--- src/rtl/alu_pipe_pkg.sv ---
// Shared definitions for alu_pipe: opcode encodings, controller states and
// the bit positions of the status flags inside the registered flag vector.
package alu_pipe_pkg;

   localparam logic [3:0] OP_ADD  = 4'd0;
   localparam logic [3:0] OP_SUB  = 4'd1;
   localparam logic [3:0] OP_MUL  = 4'd2;
   localparam logic [3:0] OP_RSVD = 4'd3;
   localparam logic [3:0] OP_SHL1 = 4'd4;
   localparam logic [3:0] OP_SHR1 = 4'd5;
   localparam logic [3:0] OP_ROL1 = 4'd6;
   localparam logic [3:0] OP_ROR1 = 4'd7;
   localparam logic [3:0] OP_AND  = 4'd8;
   localparam logic [3:0] OP_OR   = 4'd9;
   localparam logic [3:0] OP_XOR  = 4'd10;
   localparam logic [3:0] OP_NOR  = 4'd11;
   localparam logic [3:0] OP_NAND = 4'd12;
   localparam logic [3:0] OP_XNOR = 4'd13;
   localparam logic [3:0] OP_GT   = 4'd14;
   localparam logic [3:0] OP_EQ   = 4'd15;

   typedef enum logic {
      IDLE    = 1'b0,
      MUL_RUN = 1'b1
   } state_e;

   localparam int FLAG_CARRY    = 0;
   localparam int FLAG_OVERFLOW = 1;
   localparam int FLAG_ZERO     = 2;
   localparam int FLAG_NEGATIVE = 3;
   localparam int FLAG_ILLEGAL  = 4;
   localparam int NUM_FLAGS     = 5;

   typedef logic [NUM_FLAGS-1:0] flags_t;

endpackage

--- src/rtl/alu_mul_seq.sv ---
// Sequential shift-add multiplier: one partial product per clock, WIDTH
// iterations after start; done and product are valid in the final cycle.
module alu_mul_seq #(
   parameter int WIDTH = 8
) (
   input  logic                 clk,
   input  logic                 rst_n,
   input  logic                 start,
   input  logic [WIDTH-1:0]     a,
   input  logic [WIDTH-1:0]     b,
   output logic                 done,
   output logic [2*WIDTH-1:0]   product
);

   localparam int CW = $clog2(WIDTH);
   localparam logic [CW-1:0] LAST = CW'(WIDTH - 1);

   logic [2*WIDTH-1:0] mcand_q, mcand_d;
   logic [2*WIDTH-1:0] acc_q, acc_d;
   logic [WIDTH-1:0]   mplier_q, mplier_d;
   logic [CW-1:0]      cnt_q, cnt_d;
   logic               busy_q, busy_d;

   always_comb begin
      // NOTE: every always_comb output gets a default first, otherwise a
      // path that skips an assignment infers a latch.
      mcand_d  = mcand_q;
      acc_d    = acc_q;
      mplier_d = mplier_q;
      cnt_d    = cnt_q;
      busy_d   = busy_q;
      if (start) begin
         mcand_d  = {{WIDTH{1'b0}}, a};
         mplier_d = b;
         acc_d    = '0;
         cnt_d    = '0;
         busy_d   = 1'b1;
      end else if (busy_q) begin
         acc_d    = acc_q + (mplier_q[0] ? mcand_q : '0);
         mcand_d  = mcand_q << 1;
         mplier_d = mplier_q >> 1;
         cnt_d    = cnt_q + 1'b1;
         if (cnt_q == LAST) begin
            busy_d = 1'b0;
            cnt_d  = '0;
         end
      end
   end

   // The last iteration's sum is forwarded so the top can register it on the
   // same edge the multiplier retires.
   assign done    = busy_q && (cnt_q == LAST);
   assign product = acc_d;

   always_ff @(posedge clk or negedge rst_n) begin
      // NOTE: sequential state uses non-blocking assignments so every flop
      // samples pre-edge values regardless of statement order.
      if (!rst_n) begin
         mcand_q  <= '0;
         acc_q    <= '0;
         mplier_q <= '0;
         cnt_q    <= '0;
         busy_q   <= 1'b0;
      end else begin
         mcand_q  <= mcand_d;
         acc_q    <= acc_d;
         mplier_q <= mplier_d;
         cnt_q    <= cnt_d;
         busy_q   <= busy_d;
      end
   end

endmodule

--- src/rtl/alu_pipe.sv ---
// Valid/ready ALU with registered result and flags. Define ALU_PIPE_MUL_EN to
// build the multi-cycle MUL; otherwise MUL is treated as the reserved opcode.
module alu_pipe
   import alu_pipe_pkg::*;
#(
   parameter int WIDTH = 8
) (
   input  logic             clk,
   input  logic             rst_n,
   input  logic             in_valid,
   output logic             in_ready,
   input  logic [WIDTH-1:0] a,
   input  logic [WIDTH-1:0] b,
   input  logic [3:0]       op,
   output logic             out_valid,
   input  logic             out_ready,
   output logic [WIDTH-1:0] result,
   output logic             carry,
   output logic             overflow,
   output logic             zero,
   output logic             negative,
   output logic             illegal
);

   state_e             state_q, state_d;
   logic               out_valid_q, out_valid_d;
   logic [WIDTH-1:0]   result_q, result_d;
   flags_t             flags_q, flags_d;

   logic [WIDTH-1:0]   alu_res;
   flags_t             alu_flags;
   logic               alu_carry, alu_ovf, alu_ill;
   logic [WIDTH:0]     sum, diff;
   logic               accept;

   assign in_ready = (state_q == IDLE) && (!out_valid_q || out_ready);
   assign accept   = in_valid && in_ready;

   always_comb begin
      sum       = {1'b0, a} + {1'b0, b};
      diff      = {1'b0, a} - {1'b0, b};
      alu_res   = '0;
      alu_carry = 1'b0;
      alu_ovf   = 1'b0;
      alu_ill   = 1'b0;
      case (op)
         OP_ADD: begin
            alu_res   = sum[WIDTH-1:0];
            alu_carry = sum[WIDTH];
            alu_ovf   = (a[WIDTH-1] == b[WIDTH-1]) && (sum[WIDTH-1] != a[WIDTH-1]);
         end
         OP_SUB: begin
            alu_res   = diff[WIDTH-1:0];
            alu_carry = diff[WIDTH];
            alu_ovf   = (a[WIDTH-1] != b[WIDTH-1]) && (diff[WIDTH-1] != a[WIDTH-1]);
         end
         OP_SHL1: begin
            alu_res   = {a[WIDTH-2:0], 1'b0};
            alu_carry = a[WIDTH-1];
         end
         OP_SHR1: begin
            alu_res   = {1'b0, a[WIDTH-1:1]};
            alu_carry = a[0];
         end
         OP_ROL1: begin
            alu_res   = {a[WIDTH-2:0], a[WIDTH-1]};
            alu_carry = a[WIDTH-1];
         end
         OP_ROR1: begin
            alu_res   = {a[0], a[WIDTH-1:1]};
            alu_carry = a[0];
         end
         OP_AND:  alu_res = a & b;
         OP_OR:   alu_res = a | b;
         OP_XOR:  alu_res = a ^ b;
         OP_NOR:  alu_res = ~(a | b);
         OP_NAND: alu_res = ~(a & b);
         OP_XNOR: alu_res = ~(a ^ b);
         OP_GT:   alu_res = {{(WIDTH-1){1'b0}}, (a > b)};
         OP_EQ:   alu_res = {{(WIDTH-1){1'b0}}, (a == b)};
         // Reserved opcode, and MUL whenever the multiplier is not built.
         default: alu_ill = 1'b1;
      endcase

      alu_flags                = '0;
      alu_flags[FLAG_CARRY]    = alu_carry;
      alu_flags[FLAG_OVERFLOW] = alu_ovf;
      alu_flags[FLAG_ZERO]     = (alu_res == '0);
      alu_flags[FLAG_NEGATIVE] = alu_res[WIDTH-1];
      alu_flags[FLAG_ILLEGAL]  = alu_ill;
   end

`ifdef ALU_PIPE_MUL_EN
   logic               mul_start;
   logic               mul_done;
   logic [2*WIDTH-1:0] mul_product;

   alu_mul_seq #(
      .WIDTH (WIDTH)
   ) u_mul (
      .clk     (clk),
      .rst_n   (rst_n),
      .start   (mul_start),
      .a       (a),
      .b       (b),
      .done    (mul_done),
      .product (mul_product)
   );
`endif

   always_comb begin
      state_d     = state_q;
      out_valid_d = out_valid_q && !out_ready;
      result_d    = result_q;
      flags_d     = flags_q;
`ifdef ALU_PIPE_MUL_EN
      mul_start   = 1'b0;
      if (accept && (op == OP_MUL)) begin
         state_d   = MUL_RUN;
         mul_start = 1'b1;
      end else if (accept) begin
         out_valid_d = 1'b1;
         result_d    = alu_res;
         flags_d     = alu_flags;
      end
      // out_valid is always clear while MUL_RUN, so retiring cannot clobber
      // an unconsumed result.
      if ((state_q == MUL_RUN) && mul_done) begin
         state_d                = IDLE;
         out_valid_d            = 1'b1;
         result_d               = mul_product[WIDTH-1:0];
         flags_d                = '0;
         flags_d[FLAG_CARRY]    = |mul_product[2*WIDTH-1:WIDTH];
         flags_d[FLAG_ZERO]     = (mul_product[WIDTH-1:0] == '0);
         flags_d[FLAG_NEGATIVE] = mul_product[WIDTH-1];
      end
`else
      if (accept) begin
         out_valid_d = 1'b1;
         result_d    = alu_res;
         flags_d     = alu_flags;
      end
`endif
   end

   always_ff @(posedge clk or negedge rst_n) begin
      if (!rst_n) begin
         state_q     <= IDLE;
         out_valid_q <= 1'b0;
         result_q    <= '0;
         flags_q     <= '0;
      end else begin
         state_q     <= state_d;
         out_valid_q <= out_valid_d;
         result_q    <= result_d;
         flags_q     <= flags_d;
      end
   end

   assign out_valid = out_valid_q;
   assign result    = result_q;
   assign carry     = flags_q[FLAG_CARRY];
   assign overflow  = flags_q[FLAG_OVERFLOW];
   assign zero      = flags_q[FLAG_ZERO];
   assign negative  = flags_q[FLAG_NEGATIVE];
   assign illegal   = flags_q[FLAG_ILLEGAL];

endmodule

--- config.mk ---
export PLATFORM = ihp-sg13g2
export DESIGN_NAME = alu_pipe
export DESIGN_NICKNAME = d
export VERILOG_FILES = /design/src/rtl/alu_pipe_pkg.sv /design/src/rtl/alu_mul_seq.sv /design/src/rtl/alu_pipe.sv
export SDC_FILE = /design/constraint.sdc
export NUM_CORES = 1
export LEC_CHECK = 0
export ABC_AREA = 1
export BUFFER_PORTS_ARGS = -buffer_cell sg13g2_buf_2
export CORE_AREA = 25 25 96 99
export DETAILED_ROUTE_END_ITERATION = 7
export DIE_AREA = 0 0 121 124
export GPL_TIMING_DRIVEN = 0
export PLACE_DENSITY_LB_ADDON = 0.08
export SETUP_SLACK_MARGIN = 0.2
export SLEW_MARGIN = 20
export SYNTH_ARGS = -nofsm -noshare
export SYNTH_HDL_FRONTEND = slang
export SYNTH_SLANG_ARGS = --single-unit
--- constraint.sdc ---
create_clock -name clk -period 3.3 [get_ports clk]
set_input_delay 0.33 -clock clk [delete_from_list [all_inputs] [get_ports clk]]
set_output_delay 0.33 -clock clk [all_outputs]
set_load 0.02 [all_outputs]
==> results of run 1 <==
==> routing by layer <==
layer,vias up,global-route usage [%],routed length [um]
Metal1,1022,-,-
Metal2,794,15.4,3590
Metal3,55,9.52,2920
Metal4,0,0.123,255
Metal5,-,0,0
==> worst max-delay path, stage by stage <==
cell,delay (ns)
buf_2,0.10
inv_1,0.07
nand3_1,0.09
nor2_2,0.06
buf_4,0.08
buf_1,0.18
a22oi_1,0.13
a21oi_1,0.08
nand3b_1,0.17
nor3_2,0.09
nor2b_1,0.11
nand2_1,0.07
nor2_1,0.08
nor2b_2,0.12
nand2_2,0.05
nand2_2,0.03
==> cell families after synthesis <==
group | synth area share (%)
buffers and inverters | 9.60
muxes | 3.04
AOI/OAI and AO/OA | 13.4
DFF | 21.3
and+or+nand+nor | 50.7
xor gates and xnor gates | 1.94
==> layout make-up <==
class,instances,area (um2),share of cell area (%)
plain buffers,3,29.0,0.850
clock inverters,1,5.44,0.159
repair buffers,43,381,11.2
inverters,44,258,7.54
flip-flops and latches,13,637,18.6
clock buffers,3,43.5,1.27
multi-input cells,217,2060,60.4
==> placed cells by master, fill, tap and decap left out, types with 9 or more instances in the layout <==
cell,synthesis,layout
nor2_1,32,32
buf_2,0,38
nand2b_1,11,11
nand3_1,22,22
o21ai_1,10,10
dfrbpq_1,13,13
inv_1,36,37
nand4_1,9,9
nand2_1,50,50
a22oi_1,14,14
nand2_2,14,14
==> power groups by stage <==
stage	Clock (uW)	Sequential [uW]	Combinational (uW)
2_1_floorplan	0	267	91.3
3_3_place_gp	0	253	162
3_5_place_dp	0	254	166
4_1_cts	65.5	251	167
5_1_grt	72.2	253	184
6_report	63.9	251	165
==> how the worst min path moves through the flow <==
| stage | from | to | cells after the start |
|---|---|---|---|
| finish | flags_q[2] | flags_q[2] | 2 |
| global route | flags_q[2] | flags_q[2] | 2 |
| CTS | result[5] | result[5] | 2 |
| detailed placement | flags_q[0] | flags_q[0] | 2 |
| global placement | flags_q[1] | flags_q[1] | 2 |
| floorplan | flags_q[1] | flags_q[1] | 2 |
==> state kept, by name (all words and copies together), names as in the netlist <==
name,count
result,7
flags_q,5
out_valid,1
==> Yosys cell counts, types with 2 or more instances <==
master / count
inv_1: 36
a221oi_1: 2
a22oi_1: 14
nor4_1: 2
xnor2_1: 4
nor3_2: 2
dfrbpq_1: 13
nand4_1: 9
nand3_1: 22
nor2_2: 6
a21oi_1: 8
mux2_1: 5
nand2_2: 14
a21oi_2: 2
nand2b_1: 11
nor2b_1: 8
nor2b_2: 3
nor2_1: 32
buf_1: 2
nand2b_2: 2
a21o_1: 2
nand2_1: 50
o21ai_1: 10
inv_2: 7
nand3b_1: 2
nor3_1: 4
==> stage by stage <==
step	hold WS [ns]	instances	setup WS, ns	area (um2)
CTS	0.308	324	1.52	3420
floorplan	0.334	277	1.80	2990
global placement	0.288	315	1.46	3330
finish	0.304	324	1.51	3420
detailed placement	0.295	320	1.34	3370
global route	0.326	324	1.31	3420
==> impl_metrics.ini, run 1 <==
[drt]
wirelength_um = 6760
via_count = 1871
drt-wirelength-per-cell_um = 20.9
ant_nets = 0
drt_pre_antenna_iters = 5
first_iter_violations = 111
via_per_inst = 5.77
route.detailed.drc = 0

[outcome]
status = complete, no violations

[pwr]
switching_share_pct = 28.1
p_comb_share_pct = 34.4
cellLeakagePower_uw = 0.114
clkPwrFrac_pct = 13.3
p_int_uw = 345
seqPwrFrac_pct = 52.2
finalPower_uw = 480
peakVddDrop_uv = 1190
p_switching_uw = 135
power.density_mw_per_mm2 = 140

[sta]
hold_violations = 0
maxSlewViolCount = 0
worst_slew_pin_slew_ns = 0.619
tns_ns = 0
drv_fanout = 0
slew_headroom_pct = 75.3
finClkSkew_ns = 0.00207
rsz0062_at_grt = no
period_minus_slack_ns = 1.79
finalCritPeriodShare_pct = 54.2
fmax_mhz = 559
final-setup-viol-count = 0

[global_routing]
grt_pass1_vias = 1822
grt_overflow = 0
grt_pass1_wl_um = 10600
antenna_found_initial = 0
grt_max_degree = 9
grt_use_total_pct = 6.11

[setup_path]
rr_worst_depth = 12
crit_arrival_ns = 1.85
cp-end-kind = flop
r2r_slack_ns = 1.99
crit_start = op[1]
start_kind = input pin
crit_path_end = flags_q[2]
reg2reg_to = flags_q[2]
critical_path.max_fanout = 8
r2r_start = out_valid
required_ns = 3.36
path_class = input pin to flop

[clock_network]
post-cts-setup-buffer-count = 0
htreeDepth = 1
clock-sinks = 13
clkTransAtPathRegs_ns = 0.04
cts_tree = done
cts_buffer_depth = 2
clock_latency_ns = 0.17
cts_resized = 0
cts-buffers-inserted = 3
cts_hold_buffers = 0
ctsRootBufferMaster = buf_4

[placed_design]
hpwlAfterDp_um = 5670
gp_congestion = 0.513
io_buffers = 38

[final_layout]
diodes = 0
nets = 349
fill_cells = 311
fin_util_pct = 67.4
layout-drive-gt1-share_pct = 25.0
syn_to_final_growth_pct = 14.4

[yosys]
netlist.area_leader.share_pct = 21.3
yosys-top-cells-area = dfrbpq_1, nand2_1, nor2_1
synth_area_mm2 = 0.00299
ys_ff_latch = 13
synth.distinct_cells = 31
synth_top_cell_by_area = dfrbpq_1
syn_inst = 277
yosysWarnings = 1
syn_avg_cell_area_um2 = 10.8
syn-num-nets = 301
synth-main-ff-cell = dfrbpq_1
yosysSeqAreaShare_pct = 21.3

[floorplan]
die_x_um = 121
num_rows = 19
tap_cells = 0
die_y_um = 124
dieArea_mm2 = 0.0150
start_util_pct = 58.9
core-area_mm2 = 0.00507
ios = 39

[job]
max-cap-violations = 0

[worst_hold_path]
min_path_type = flop to flop
Note: power is estimated with default switching activity, not from simulation.
==> run 2: changes to the inputs <==
- CORE_AREA: 25 25 96 99 -> 25 25 99 102
- DIE_AREA: 0 0 121 124 -> 0 0 124 127
- clock period: 3.3 -> 1.9 ns (I/O delays scaled with it)
==> run 2 against run 1 <==
  * Final cell count increased by 0.31%
  * Core utilization decreased by 2.4 points
  * First-iteration DRC count decreased by 12%
  * Non-clock buffer count increased by 1
  * Flip-flop and latch count unchanged
  * Via count increased by 1.3%
==> impl_metrics.ini, run 2 (synthesized netlist as in run 1, its figures left out) <==
[clock_network]
cts_tree = done
cts-buffers-inserted = 3
clock-sinks = 13
cts_hold_buffers = 0
cts_buffer_depth = 2
htreeDepth = 1
clkTransAtPathRegs_ns = 0.05
clock_latency_ns = 0.17
ctsRootBufferMaster = buf_4

[setup_path]
max_stage_delay_ns = 0.23
r2r_start = out_valid
critical_path.max_fanout = 6
rr_worst_depth = 12
cpMostUsedCell = nand2_2
crit_arrival_ns = 1.59
r2r_slack_ns = 0.56
start_kind = input pin
required_ns = 1.96
path_class = input pin to flop
cp-end-kind = flop
path_cells = buf_2 -> xnor2_1 -> nand2_2 -> nand2_2 -> nand2_2 -> nand2_2 -> nand2_2 -> nand3_1 -> nand3_1 -> nor3_2 -> nor2b_1 -> nand2_1 -> nor2_1 -> nor2b_2 -> nand2_2 -> nand2_2
reg2reg_to = flags_q[2]
cp_slowest_cell = xnor2_1

[pwr]
power.density_mw_per_mm2 = 246
finalPower_uw = 843
cellLeakagePower_uw = 0.130
peakVddDrop_uv = 2180

[worst_hold_path]
hold_end = out_valid
min_path_type = input pin to flop
holdCritStartpoint = in_valid
hold_depth = 2

[sta]
worst_slew_pin_slew_ns = 0.583
slew_headroom_pct = 76.8
final-setup-viol-count = 0
period_minus_slack_ns = 1.53
tns_ns = 0
maxSlewViolCount = 0
finClkSkew_ns = 0.00340
hold_violations = 0
fmax_mhz = 655
finalCritPeriodShare_pct = 80.4
rsz0062_at_grt = no
drv_fanout = 0

[final_layout]
syn_to_final_growth_pct = 14.8
nets = 350
layout-drive-gt1-share_pct = 25.5
fill_cells = 315
largest_register_ff_count = 7
final_cell_mix = nand2_1, buf_2, inv_1, nor2_1, nand3_1
final_common_cell = nand2_1
diodes = 0

[outcome]
status = complete, no violations

[floorplan]
start_util_pct = 56.6
ios = 39
num_rows = 19
die_x_um = 124
core-area_mm2 = 0.00527
die_y_um = 127
tap_cells = 0
dieArea_mm2 = 0.0157

[drt]
first_iter_violations = 98
via_per_inst = 5.83
drt_pre_antenna_iters = 4
drt-wirelength-per-cell_um = 22.1
ant_nets = 0
route.detailed.drc = 0
wl_metal4_um = 244
metal2_length_um = 3670
top_layer_used = Metal4
wl_metal3_um = 3270
wirelength_um = 7180
via_count = 1896

[global_routing]
grt_use_total_pct = 6.30
grt_max_degree = 9
grt_overflow = 0
grt_pass1_wl_um = 11700
grt_pass1_vias = 1923
antenna_found_initial = 0

[placed_design]
gp_congestion = 0.486
hpwlAfterDp_um = 6020
io_buffers = 38

[job]
max-cap-violations = 0
run 2: cell count changes in the layout (fill, tap and decap cells not counted), sizes merged:
cell	change
buf	+1
run 2: worst max path at each step:
stage / end / slack, ns / depth (start not counted) / startpoint
after floorplan: flags_q[2] / 0.54 / 15 / b[1]
after CTS: flags_q[2] / 0.35 / 15 / op[1]
after detailed placement: flags_q[2] / 0.18 / 15 / op[1]
after global placement: flags_q[2] / 0.19 / 16 / a[1]
final: flags_q[2] / 0.37 / 16 / a[1]
after global routing: flags_q[2] / 0.21 / 16 / a[1]
run 2: timing repair:
action	4_1_cts	5_1_grt
gates resized for setup	0	2
endpoints found under the setup margin	0	2
setup buffers	0	1
run 2: power breakdown:
part,internal (uW),switching [uW]
clock network,59.8,55.5
registers,422,14.6
logic,117,173
run 2: cell type report:
class | instances | area [um2] | area share [%]
multi-input cells | 217 | 2060 | 60.2
flip-flops and latches | 13 | 637 | 18.6
repair buffers | 44 | 392 | 11.4
inverters | 44 | 258 | 7.52
clock buffers | 3 | 43.5 | 1.27
plain buffers | 3 | 29.0 | 0.847
clock inverters | 1 | 5.44 | 0.159
run 2: routing by layer:
layer | global-route usage [%] | vias up
Metal4 | 0.149 | 0
Metal1 | - | 1016
Metal3 | 10.1 | 43
Metal2 | 15.7 | 837
Metal5 | 0 | -
run 2: critical path, delay by kind of cell:
| family | cells | cell delay, ns |
|---|---|---|
| and+or+nand+nor | 14 | 1.08 |
| xor gates and xnor gates | 1 | 0.23 |
| buffers and inverters | 1 | 0.09 |
run 2: per-stage QoR:
stage                     setup WS, ns  hold slack [ns]  instances  util [%]  instance area, um2
final                            0.373            0.192        325      65.0                3430
after global routing             0.212            0.192        325      65.0                3430
after CTS                        0.350            0.191        324      64.8                3420
after detailed placement         0.175            0.291        320      63.8                3370
after global placement           0.192            0.286        315      63.2                3330
after floorplan                  0.544            0.287        277         -                2990
